**config.mk**
```make
export PLATFORM = ihp-sg13g2
export DESIGN_NAME = odt_console_peer
export DESIGN_NICKNAME = d
export VERILOG_FILES = /design/src/rtl/odt_console_peer_pkg.sv /design/src/rtl/odt_console_peer_sync_fifo.sv /design/src/rtl/odt_console_peer.sv
export SDC_FILE = /design/constraint.sdc
export NUM_CORES = 1
export LEC_CHECK = 0
export ABC_CLOCK_PERIOD_IN_PS = 2400
export BUFFER_PORTS_ARGS = -buffer_cell sg13g2_buf_2
export CAP_MARGIN = 10
export CORE_UTILIZATION = 30
export CTS_CLUSTER_SIZE = 5
export DETAILED_ROUTE_END_ITERATION = 8
export PLACE_DENSITY = 0.48
export SLEW_MARGIN = 30
export SYNTH_ARGS = -nofsm -noshare
export SYNTH_HDL_FRONTEND = slang
export SYNTH_HIERARCHICAL = 1
export SYNTH_SLANG_ARGS = --single-unit
```
**constraint.sdc**
```tcl
create_clock -name clk -period 2.4 [get_ports clk]
set_input_delay 0.48 -clock clk [delete_from_list [all_inputs] [get_ports clk]]
set_output_delay 0.48 -clock clk [all_outputs]
set_load 0.005 [all_outputs]
```
**src/rtl/odt_console_peer_pkg.sv**
```systemverilog
// odt_pkg: shared UART timing helpers, frame constants and the FSM state type
package odt_pkg;
  typedef enum logic [1:0] {IDLE, START, DATA, STOP} uart_state_t;
  localparam int UART_BITS = 8;
  function automatic int calc_div(input int clk_hz, input int baud);
    return clk_hz / baud;
  endfunction
  function automatic int calc_half(input int div);
    return div / 2;
  endfunction
endpackage

```
**src/rtl/odt_console_peer_sync_fifo.sv**
```systemverilog
// sync_fifo: power-of-two FIFO with extra-MSB pointers and a combinational head
module sync_fifo #(
  parameter int WIDTH = 8,
  parameter int DEPTH = 8
) (
  input  logic             clk,
  input  logic             rstb,
  input  logic             push,
  input  logic             pop,
  input  logic [WIDTH-1:0] din,
  output logic [WIDTH-1:0] dout,
  output logic             full,
  output logic             empty
);
  localparam int AW = $clog2(DEPTH);
  logic [WIDTH-1:0] r_mem [DEPTH];
  logic [AW:0] r_wp, r_rp;
  logic w_push, w_pop;
  assign empty = r_wp == r_rp;
  assign full = (r_wp[AW] != r_rp[AW]) && (r_wp[AW-1:0] == r_rp[AW-1:0]);
  assign w_pop = pop && !empty;
  assign w_push = push && (!full || w_pop);
  assign dout = r_mem[r_rp[AW-1:0]];
  // Storage is not reset; emptiness is defined purely by the pointers
  always_ff @(posedge clk) begin
    if (w_push) r_mem[r_wp[AW-1:0]] <= din;
  end
  // Pointers wrap naturally; the extra MSB separates full from empty
  always_ff @(posedge clk) begin
    if (!rstb) begin
      r_wp <= '0;
      r_rp <= '0;
    end else begin
      if (w_push) r_wp <= r_wp + (AW+1)'(1);
      if (w_pop) r_rp <= r_rp + (AW+1)'(1);
    end
  end
endmodule

```
**src/rtl/odt_console_peer.sv**
```systemverilog
// odt_console_peer: console ODT peer bridging XBUF/RBUF 4-phase handshakes to an 8N1 UART
module odt_console_peer
  import odt_pkg::*;
#(
  parameter int CLK_HZ     = 18000000,
  parameter int BAUD       = 115200,
  parameter int FIFO_DEPTH = 8
) (
  input  logic       clk,
  input  logic       rstb,
  input  logic       xmt_stb,
  input  logic [7:0] xmt_data,
  output logic       xmt_rdy,
  output logic       rcv_rdy,
  output logic [7:0] rcv_data,
  input  logic       rcv_stb,
  output logic       uart_tx,
  input  logic       uart_rx,
  output logic       rx_overrun
);
  localparam int DIV = calc_div(CLK_HZ, BAUD);
  localparam int CW = $clog2(DIV);
  localparam logic [CW-1:0] C_LAST = CW'(DIV - 1);
  localparam logic [CW-1:0] C_HALF = CW'(calc_half(DIV));
  localparam logic [2:0] C_BIT_LAST = 3'(UART_BITS - 1);
  logic [2:0] r_xs, r_rs;
  logic [1:0] r_rx;
  logic r_xmt_rdy, r_rcv_rdy, r_hold, r_overrun, r_uart_tx, r_rx_wait;
  logic [7:0] r_rcv_data, r_tx_sh, r_rx_sh;
  uart_state_t r_tx_st, r_rx_st;
  logic [CW-1:0] r_tx_cnt, r_rx_cnt;
  logic [2:0] r_tx_bit, r_rx_bit;
  logic w_xs_rise, w_rs_rise, w_line, w_tx_last, w_rx_tick;
  logic w_tx_push, w_tx_pop, w_tx_full, w_tx_empty;
  logic w_rx_push, w_rx_pop, w_rx_full, w_rx_empty;
  logic [7:0] w_tx_dout, w_rx_dout;
  assign w_xs_rise = r_xs[1] & ~r_xs[2];
  assign w_rs_rise = r_rs[1] & ~r_rs[2];
  assign w_line = r_rx[1];
  assign w_tx_push = w_xs_rise;
  assign w_tx_last = r_tx_cnt == C_LAST;
  assign w_tx_pop = !w_tx_empty && (r_tx_st == IDLE || (r_tx_st == STOP && w_tx_last));
  assign w_rx_tick = (r_rx_st == START) ? (r_rx_cnt == C_HALF) : (r_rx_cnt == C_LAST);
  assign w_rx_push = r_rx_st == STOP && w_rx_tick && w_line;
  assign w_rx_pop = w_rs_rise & ~w_rx_empty;
  assign xmt_rdy = r_xmt_rdy;
  assign rcv_rdy = r_rcv_rdy;
  assign rcv_data = r_rcv_data;
  assign uart_tx = r_uart_tx;
  assign rx_overrun = r_overrun;
  sync_fifo #(.WIDTH(8), .DEPTH(FIFO_DEPTH)) u_tx_fifo (
    .clk(clk), .rstb(rstb), .push(w_tx_push), .pop(w_tx_pop), .din(xmt_data),
    .dout(w_tx_dout), .full(w_tx_full), .empty(w_tx_empty)
  );
  sync_fifo #(.WIDTH(8), .DEPTH(FIFO_DEPTH)) u_rx_fifo (
    .clk(clk), .rstb(rstb), .push(w_rx_push), .pop(w_rx_pop), .din(r_rx_sh),
    .dout(w_rx_dout), .full(w_rx_full), .empty(w_rx_empty)
  );
  // Two-flop synchronisers; the strobes get a third flop for edge detection
  always_ff @(posedge clk) begin
    if (!rstb) begin
      r_xs <= '0;
      r_rs <= '0;
      r_rx <= 2'b11;
    end else begin
      r_xs <= {r_xs[1:0], xmt_stb};
      r_rs <= {r_rs[1:0], rcv_stb};
      r_rx <= {r_rx[0], uart_rx};
    end
  end
  // Bus-side handshakes: ready flags, registered RX head, pop-hold and sticky overrun
  always_ff @(posedge clk) begin
    if (!rstb) begin
      r_xmt_rdy <= 1'b0;
      r_rcv_rdy <= 1'b0;
      r_rcv_data <= '0;
      r_hold <= 1'b0;
      r_overrun <= 1'b0;
    end else begin
      r_xmt_rdy <= ~r_xs[1] & ~w_tx_full;
      r_rcv_rdy <= ~w_rx_empty & ~r_rs[1] & ~r_hold;
      r_hold <= w_rx_pop | (r_hold & r_rs[1]);
      if (!w_rx_empty) r_rcv_data <= w_rx_dout;
      if (w_rx_push && w_rx_full && !w_rx_pop) r_overrun <= 1'b1;
    end
  end
  // TX serialiser: each state lasts DIV clocks, STOP chains straight into the next START
  always_ff @(posedge clk) begin
    if (!rstb) begin
      r_tx_st <= IDLE;
      r_tx_cnt <= '0;
      r_tx_bit <= '0;
      r_tx_sh <= '0;
      r_uart_tx <= 1'b1;
    end else begin
      r_tx_cnt <= (r_tx_st == IDLE || w_tx_last) ? '0 : r_tx_cnt + CW'(1);
      case (r_tx_st)
        IDLE: if (!w_tx_empty) begin
          r_tx_st <= START;
          r_tx_sh <= w_tx_dout;
          r_uart_tx <= 1'b0;
        end
        START: if (w_tx_last) begin
          r_tx_st <= DATA;
          r_tx_bit <= '0;
          r_uart_tx <= r_tx_sh[0];
        end
        DATA: if (w_tx_last) begin
          if (r_tx_bit == C_BIT_LAST) begin
            r_tx_st <= STOP;
            r_uart_tx <= 1'b1;
          end else begin
            r_tx_bit <= r_tx_bit + 3'd1;
            r_tx_sh <= {1'b0, r_tx_sh[7:1]};
            r_uart_tx <= r_tx_sh[1];
          end
        end
        STOP: if (w_tx_last) begin
          r_tx_st <= w_tx_empty ? IDLE : START;
          r_uart_tx <= w_tx_empty;
          if (!w_tx_empty) r_tx_sh <= w_tx_dout;
        end
      endcase
    end
  end
  // RX deserialiser: mid-bit sampling, glitch reject in START, framing error waits for idle line
  always_ff @(posedge clk) begin
    if (!rstb) begin
      r_rx_st <= IDLE;
      r_rx_cnt <= '0;
      r_rx_bit <= '0;
      r_rx_sh <= '0;
      r_rx_wait <= 1'b0;
    end else begin
      r_rx_cnt <= (r_rx_st == IDLE || w_rx_tick) ? '0 : r_rx_cnt + CW'(1);
      case (r_rx_st)
        IDLE: if (r_rx_wait) r_rx_wait <= ~w_line;
              else if (!w_line) r_rx_st <= START;
        START: if (w_rx_tick) begin
          r_rx_st <= w_line ? IDLE : DATA;
          r_rx_bit <= '0;
        end
        DATA: if (w_rx_tick) begin
          r_rx_sh <= {w_line, r_rx_sh[7:1]};
          r_rx_st <= (r_rx_bit == C_BIT_LAST) ? STOP : DATA;
          r_rx_bit <= r_rx_bit + 3'd1;
        end
        STOP: if (w_rx_tick) begin
          r_rx_st <= IDLE;
          r_rx_wait <= ~w_line;
        end
      endcase
    end
  end
endmodule

```
==> run metrics, run 1 <==
hold_ws 0.257 ns; Power Total 0.0105 W; drt first pass iters 4; Metal2 Use GR 12.5%; Worst Hold Depth 1; post-route ant nets 0; fraction of layout cells with a size suffix above 1 12.6%; VDD IR max 4580 uV; Unique masters post-synth 35; CP required 2.59 ns; Clock Latency Late Sink 0.32 ns; final-report max-slew violation count 0; FF+latch count, synth 214; reg2reg start r_tx_cnt[1]; Die Area 0.0821 mm^2; Pleak 2630 nW; Min-Delay Endpoint r_rs[1]; maximum number of pins on one net before global-route repair 9; length of routed Metal3 wiring 13,300 um; max frequency 0.491 GHz; internal reg-to-reg setup slack 0.37 ns; Vias 6,557; startpoint types flip-flop; Metal2 WL 17,000 um; critical path class flip-flop to flip-flop; CTS clk-pin slew, worst paths 0.02 ns; final hold violation count 0; type of element capturing the critical path flip-flop; grt Metal4 use 0%; clock sink total 214; Remaining Overflow, GRT 0; Placed Area 0.0206 mm^2; Avg Synthesized Cell Area 22.7 um^2; row count 66; PD cells 457 mW/mm^2; Die Height 287 um; cts hold-fix bufs 0; max-fanout violation count 0; RR Endpoint u_tx_fifo/r_mem[4][6]; final instance area 0.0230 mm^2; number of global-route vias before repair 7,142; crit path time final 2.03 ns; post-cts gate resize count 0; num ports 25; core area 0.0626 mm^2; min-delay src r_rs[0]; Ys Warns 5; Root Driver buf_8; initial antenna violation count 0; Worst Reg2Reg Path Length in Cells 7; status finished clean; global-route wire length before repair 48,100 um; RePlAce Congestion 0.451; clock skew 0.0105 ns; maxcap violations 0; Seq/Total Area, Yosys 55.2%; length of routed Metal4 wiring 247 um; total CTS buffers 52; Detailed Route Iter0 Violations 278; # H-tree levels 3; Slew HR 73.2%; Final nets 1,148; cell area after synthesis 0.0190 mm^2; Die W 287 um; final setup violation count 0; Well-Tap Cells 0; period utilization 84.8%; CTS max path bufs 3; prevailing post-synth register cell dfrbpq_1; setup TNS 0 ns; drt total wl 30,600 um; HP Class flip-flop to flip-flop; Metal3 Usage GRT 8.15%; CTS tree built; # diodes 0; Syn Inst Count 835; routed vias/inst 5.76; input/output buffers 24; DR WL/cell 26.8 um; Area Growth Syn to Fin 21.0%; RSZ-0062 raised after global routing no; DPL Wire Length 21,500 um; starting density of the core 30.3%; critical path arrival 2.23 ns; GR peak layer Metal2; DRC Markers 0; GRT Total Usage 5.06%; actual slew at the worst max-slew pin 0.672 ns; crit-path max FO 8; # Post-CTS Setup Buffers 0
per-layer routing:
metal   part of all wire, %  up-vias
Metal2                   56     2918
Metal5                    0        -
Metal4                 0.81        0
Metal1                    -     3598
Metal3                   43       41
synthesized netlist by cell type (6+ instances only):
cell type	instances	area [um^2]
mux2_1	115	2090
inv_1	23	125
xnor2_1	10	145
mux2_2	49	978
nor3_1	17	154
o21ai_1	33	299
dfrbpq_1	214	10500
nand4_1	19	207
nand2_1	32	232
or4_1	8	116
buf_8	9	212
a221oi_1	6	87.1
mux4_1	32	1220
nor2b_1	14	127
nand3_1	28	254
nand2b_1	27	245
buf_2	17	154
buf_1	23	167
xor2_1	15	218
nand3b_1	9	114
a21oi_1	37	336
buf_4	10	145
nor2_1	35	254
and2_1	18	163
or3_1	9	114
nor4_1	6	65.3
state kept, by name, summed over array words and instances, names as in the netlist, 4 cells and up, named ones only:
signal,count
r_rx_cnt,8
r_rx_sh,8
r_tx_cnt,8
r_tx_sh,8
rcv_data,8
u_rx_fifo/r_mem,64
u_rx_fifo/r_rp,4
u_rx_fifo/r_wp,4
u_tx_fifo/r_mem,64
u_tx_fifo/r_rp,4
u_tx_fifo/r_wp,4
placed cells by master, fill, tap and decap left out, drive strengths merged:
master and count:
a21oi 40, a221oi 6, a22oi 2, and2 18
and3 2, and4 1, buf 151, dfrbpq 214
inv 24, mux2 164, mux4 32, nand2 32
nand2b 28, nand3 28, nand3b 9, nand4 19
nor2 35, nor2b 14, nor3 17, nor4 9
o21ai 33, or2 1, or3 9, or4 12
tiehi 214, xnor2 10, xor2 15
layout make-up:
class,count,area (um^2)
repair buffers,94,731
flip-flops and latches,214,10500
inverters,23,125
fillers,3811,39700
clock buffers,57,2390
tie cells,214,1550
clock inverters,1,5.44
multi-input cells,536,7670
how the worst max path moves through the flow:
| stage | cells after the start | slack [ns] | end | from |
|---|---|---|---|---|
| 2_1_floorplan | 10 | 0.68 | u_rx_fifo/r_mem[3][0] | r_rx_st[1] |
| 3_3_place_gp | 7 | 0.37 | u_tx_fifo/r_mem[4][4] | r_tx_cnt[1] |
| 3_5_place_dp | 7 | 0.33 | u_tx_fifo/r_mem[4][0] | r_tx_cnt[1] |
| 4_1_cts | 7 | 0.32 | u_tx_fifo/r_mem[4][5] | r_tx_cnt[1] |
| 5_1_grt | 7 | 0.12 | u_tx_fifo/r_mem[4][0] | r_tx_cnt[1] |
| 6_report | 7 | 0.37 | u_tx_fifo/r_mem[4][6] | r_tx_cnt[1] |
where the power goes:
part           internal, W  switching (W)  total (W)
clock              0.00316        0.00129    0.00445
sequential         0.00520       0.000122    0.00532
combinational     0.000380       0.000345   0.000724
metrics by stage:
stage | std cells | util [%] | setup slack (ns)
2_1_floorplan | 1046 | - | 0.680
3_3_place_gp | 1081 | 32.8 | 0.370
3_5_place_dp | 1081 | 32.8 | 0.331
4_1_cts | 1139 | 36.7 | 0.321
5_1_grt | 1139 | 36.7 | 0.121
6_report | 1139 | 36.7 | 0.365
cell families after synthesis:
group	Yosys count	share of synthesized area (%)
mux	196	22.6
xor+xnor	25	1.91
buf+inv	82	4.23
compound gates	81	4.15
simple gates	234	11.8
flops	214	55.2
other cells	3	0.115
worst max-delay path, stage by stage, from the launching register on:
cell      delay (ns)
dfrbpq_1        0.23
nand4_1         0.20
nor4_2          0.33
nand3_1         0.15
a21oi_1         0.26
buf_1           0.17
o21ai_1         0.33
mux2_2          0.24
Power figures use the tool's default switching activity.
==> run 2: changes to the inputs <==
--- a/config.mk
+++ b/config.mk
@@ -5,7 +5,7 @@
 export SDC_FILE = /design/constraint.sdc
 export NUM_CORES = 1
 export LEC_CHECK = 0
-export ABC_CLOCK_PERIOD_IN_PS = 2400
+export ABC_CLOCK_PERIOD_IN_PS = 2130
 export BUFFER_PORTS_ARGS = -buffer_cell sg13g2_buf_2
 export CAP_MARGIN = 10
 export CORE_UTILIZATION = 30
==> constraint.sdc (replaced) <==
create_clock -name clk -period 2.13 [get_ports clk]
set_input_delay 0.426 -clock clk [delete_from_list [all_inputs] [get_ports clk]]
set_output_delay 0.426 -clock clk [all_outputs]
set_load 0.005 [all_outputs]
==> run metrics, run 2 (synthesized netlist as in run 1, its figures left out) <==
status finished clean; final hold violation count 0 (unchanged); routed vias/inst 5.72 (-0.57%); CTS max path bufs 3 (unchanged); total CTS buffers 52 (unchanged); DR WL/cell 26.8 um (about the same); CP required 2.32 ns (-0.27 ns); final-report max-slew violation count 0 (unchanged); reg2reg start r_tx_cnt[0]; HP Class input port to flip-flop; critical path arrival 2.05 ns (-0.18 ns); maxcap violations 0 (unchanged); Vias 6,560 (+0.046%); core area 0.0626 mm^2 (unchanged); fraction of layout cells with a size suffix above 1 13.2% (+0.53 points); VDD IR max 9340 uV (+100%); critical path class flip-flop to flip-flop; most frequent cells in the layout dfrbpq_1, tiehi, mux2_1; RePlAce Congestion 0.448 (-0.75%); Final nets 1,155 (+0.61%); startpoint types flip-flop; GRT Total Usage 4.93% (-0.13 points); Detailed Route Iter0 Violations 262 (-5.8%); clock skew 0.0109 ns (+0.000422 ns); initial antenna violation count 0 (unchanged); internal reg-to-reg setup slack 0.28 ns (-0.09 ns); maximum number of pins on one net before global-route repair 9 (unchanged); Slowest cell on crit path a21oi_1; setup TNS 0 ns (unchanged); num ports 25 (unchanged); actual slew at the worst max-slew pin 0.447 ns (-0.225 ns); Die Height 287 um (unchanged); max-fanout violation count 0 (unchanged); CP top delay family simple AND/OR/NAND/NOR gates; starting density of the core 30.3% (unchanged); Metal3 Usage GRT 8.13% (-0.021 points); CTS clk-pin slew, worst paths 0.02 ns (about the same); input/output buffers 24 (unchanged); crit path time final 1.85 ns (-0.180 ns); Die Area 0.0821 mm^2 (unchanged); worst-path cell chain nand4_1 > nor4_2 > nand3_1 > a21oi_1 > buf_1 > o21ai_1 > buf_1 > mux2_1; Pleak 2620 nW (-0.44%); max frequency 0.539 GHz (+9.7%); clock sink total 214 (unchanged); length of routed Metal3 wiring 13,700 um (+3.0%); Slew HR 82.2% (+9.0 points); Clock Latency Late Sink 0.32 ns (about the same); GR peak layer Metal2; post-cts gate resize count 0 (unchanged); grt Metal4 use 0.0105% (+0.010 points); period utilization 87.1% (+2.3 points); Min-Delay Endpoint r_rs[0]; # H-tree levels 3 (unchanged); Worst Hold Depth 2 (+1); row count 66 (unchanged); drt first pass iters 4 (unchanged); post-route ant nets 0 (unchanged); cts hold-fix bufs 0 (unchanged); PD cells 514 mW/mm^2 (+12%); Worst Reg2Reg Path Length in Cells 8 (+1); min-delay src rcv_stb; Metal2 Use GR 11.9% (-0.57 points); CP dominant cell by count buf_1; # Post-CTS Setup Buffers 0 (unchanged); # diodes 0 (unchanged); Metal2 WL 16,900 um (-0.74%); Remaining Overflow, GRT 0 (unchanged); Area Growth Syn to Fin 21.3%; global-route wire length before repair 47,000 um (-2.2%); drt total wl 30,700 um (+0.63%); final setup violation count 0 (unchanged); RSZ-0062 raised after global routing no; CTS tree built; DRC Markers 0 (unchanged); Well-Tap Cells 0 (unchanged); DPL Wire Length 21,000 um (-2.3%); Power Total 0.0118 W (+13%); CP peak stage delay 0.31 ns (-0.02 ns); crit-path max FO 8 (unchanged); number of global-route vias before repair 6,892 (-3.5%); Buf/Inv on CP 2 (+1); length of routed Metal4 wiring 164 um (-34%); RR Endpoint u_tx_fifo/r_mem[2][0]; hold_ws 0.262 ns (+0.00460 ns); Die W 287 um (unchanged); Filler Cell Count 3,851 (+1.0%); type of element capturing the critical path flip-flop; critical path depth 8 (+1); Root Driver buf_8
-- run 2: metal layers --
metal,vias to the layer above,share of wire (%)
Metal1,3606,-
Metal4,0,0.53
Metal3,43,45
Metal5,-,0
Metal2,2911,55
-- run 2: final cells by class --
type | instances | area, um^2 | share of cell area, %
timing repair buffer | 101 | 795 | 3.45
sequential | 214 | 10500 | 45.5
clock inverter | 1 | 5.44 | 0.0236
inverter | 23 | 125 | 0.544
tie | 214 | 1550 | 6.74
multi-input combinational | 536 | 7670 | 33.3
clock buffer | 57 | 2390 | 10.4
-- run 2: power breakdown --
group / internal (W) / total [W] / switching (W)
combinational: 0.000430 / 0.000811 / 0.000380
sequential: 0.00586 / 0.00600 / 0.000133
clock: 0.00356 / 0.00503 / 0.00147
-- run 2: worst max path at each step --
stage | from | to | slack, ns
floorplan | r_rx_st[1] | u_rx_fifo/r_mem[3][0] | 0.41
global placement | r_tx_cnt[0] | u_tx_fifo/r_mem[2][1] | 0.29
detailed placement | r_tx_cnt[0] | u_tx_fifo/r_mem[2][4] | 0.26
CTS | r_tx_cnt[0] | u_tx_fifo/r_mem[2][4] | 0.24
global route | r_tx_cnt[0] | u_tx_fifo/r_mem[4][4] | 0.07
finish | r_tx_cnt[0] | u_tx_fifo/r_mem[2][0] | 0.28
-- run 2: through the flow --
stage	utilization [%]	setup WS, ns	instance area, um^2	instances
floorplan	-	0.410	20500	1046
global placement	32.9	0.291	20600	1088
detailed placement	32.9	0.258	20600	1088
CTS	36.8	0.243	23000	1146
global route	36.8	0.0663	23000	1146
finish	36.8	0.275	23000	1146
==> run 3: changes to the inputs <==
==> constraint.sdc (replaced) <==
create_clock -name clk -period 2.13 [get_ports clk]
set_input_delay 0.1065 -clock clk [delete_from_list [all_inputs] [get_ports clk]]
set_output_delay 0.1065 -clock clk [all_outputs]
set_load 0.005 [all_outputs]
==> run metrics, run 3 (synthesized netlist as in run 1, its figures left out) <==
RePlAce Congestion 0.448 (+0.11%); crit path time final 1.82 ns (-0.0321 ns); final worst slack 0.308 ns (+0.0321 ns); Die W 287 um (unchanged); Slowest cell on crit path a21oi_1; DRC Markers 0 (unchanged); Clock Latency Late Sink 0.32 ns (about the same); final setup violation count 0 (unchanged); drt first pass iters 4 (unchanged); row count 66 (unchanged); global-route wire length before repair 47,600 um (+1.3%); max frequency 0.549 GHz (+1.8%); GRT Total Usage 4.95% (+0.015 points); input/output buffers 24 (unchanged); status finished clean; max-fanout violation count 0 (unchanged); total CTS buffers 52 (unchanged); PD cells 512 mW/mm^2 (-0.48%); starting density of the core 30.3% (unchanged); fraction of layout cells with a size suffix above 1 13.6% (+0.42 points); initial antenna violation count 0 (unchanged); Root Driver buf_8; CTS max path bufs 3 (unchanged); critical path arrival 2.00 ns (-0.05 ns); routed vias/inst 5.72 (about the same); length of routed Metal3 wiring 13,700 um (about the same); Metal2 WL 16,500 um (-2.1%); worst-path cell chain nand4_1 > nor4_2 > nand3_1 > a21oi_1 > buf_1 > nand4_1 > or3_1 > a21oi_1; critical path class flip-flop to flip-flop; # H-tree levels 3 (unchanged); critical path depth 8 (unchanged); Vias 6,560 (unchanged); maximum number of pins on one net before global-route repair 9 (unchanged); length of routed Metal4 wiring 132 um (-20%); Buf/Inv on CP 1 (-1); drt total wl 30,400 um (-1.3%); number of global-route vias before repair 7,040 (+2.1%); clock skew 0.0132 ns (+0.00234 ns); hold_ws 0.0446 ns (-0.218 ns); CTS clk-pin slew, worst paths 0.02 ns (about the same); Pleak 2620 nW (about the same); DPL Wire Length 20,900 um (-0.40%); Area Growth Syn to Fin 21.6%; CTS tree built; actual slew at the worst max-slew pin 0.368 ns (-0.0791 ns); HP Class input port to flip-flop; Well-Tap Cells 0 (unchanged); period utilization 85.6% (-1.5 points); type of element capturing the critical path flip-flop; CP required 2.31 ns (about the same); Final nets 1,156 (+0.087%); final-report max-slew violation count 0 (unchanged); num ports 25 (unchanged); Remaining Overflow, GRT 0 (unchanged); final hold violation count 0 (unchanged); Worst Hold Depth 2 (unchanged); post-cts gate resize count 0 (unchanged); Slew HR 85.3% (+3.2 points); Die Area 0.0821 mm^2 (unchanged); post-route ant nets 0 (unchanged); CP top delay family simple AND/OR/NAND/NOR gates; Detailed Route Iter0 Violations 235 (-10%); clock sink total 214 (unchanged); maxcap violations 0 (unchanged); crit-path max FO 8 (unchanged); VDD IR max 3900 uV (-58%); setup TNS 0 ns (unchanged); post-layout util 36.9% (+0.093 points); Die Height 287 um (unchanged); dpl cells 1,086 (-0.18%); Setup WS pre-CTS 0.291 ns (+0.0332 ns); Worst Reg2Reg Path Length in Cells 8 (unchanged); Final Non-Filler Cells 1,147 (+0.087%); startpoint types flip-flop; RSZ-0062 raised after global routing no; core area 0.0626 mm^2 (unchanged); most frequent cells in the layout dfrbpq_1, tiehi, mux2_1; # Post-CTS Setup Buffers 0 (unchanged); # diodes 0 (unchanged); DR WL/cell 26.5 um (-1.3%); CP peak stage delay 0.28 ns (-0.03 ns)
run 3: cell types whose count changed in the layout (fill, tap and decap cells not counted), sizes merged:
| cell | previous run | this run |
|---|---|---|
| buf | 158 | 156 |
| dlygate4sd3 | 0 | 3 |
run 3: final cells by class:
class                   count  area (um^2)
fillers                  3842        39500
flip-flops and latches    214        10500
multi-input cells         536         7670
clock buffers              57         2390
tie cells                 214         1550
repair buffers            102          853
inverters                  23          125
clock inverters             1         5.44
run 3: worst paths after layout:
check / startpoint / endpoint / slack (ns)
hold / removal: xmt_data[3] / u_tx_fifo/r_mem[2][3] / 0.04
setup / recovery: r_tx_cnt[0] / u_tx_fifo/r_rp[3] / 0.31
hold reg to reg: r_hold / rcv_rdy / 0.26
setup reg to reg: r_tx_cnt[0] / u_tx_fifo/r_rp[3] / 0.31
run 3: metrics by stage:
stage / power, W / cell area (um^2)
floorplan: 0.00667 / 20500
global placement: 0.00684 / 20600
detailed placement: 0.00685 / 20600
CTS: 0.0119 / 23100
global route: 0.0122 / 23100
finish: 0.0118 / 23100
run 3: what timing repair did:
| item | in CTS | in global routing |
|---|---|---|
| endpoints found under the setup margin | 0 | 0 |
| hold endpoints to repair | 3 | 0 |
| hold buffers | 3 | 0 |
run 3: routing by layer:
layer	track usage [%]	vias up	share of wire [%]
Metal4	0	0	0.43
Metal3	8.29	24	45
Metal1	-	3622	-
Metal2	11.8	2914	54
Metal5	0	-	0
run 3: power breakdown:
part,switching [W],internal [W]
Clock,0.00145,0.00356
Combinational,0.000380,0.000432
Sequential,0.000132,0.00586
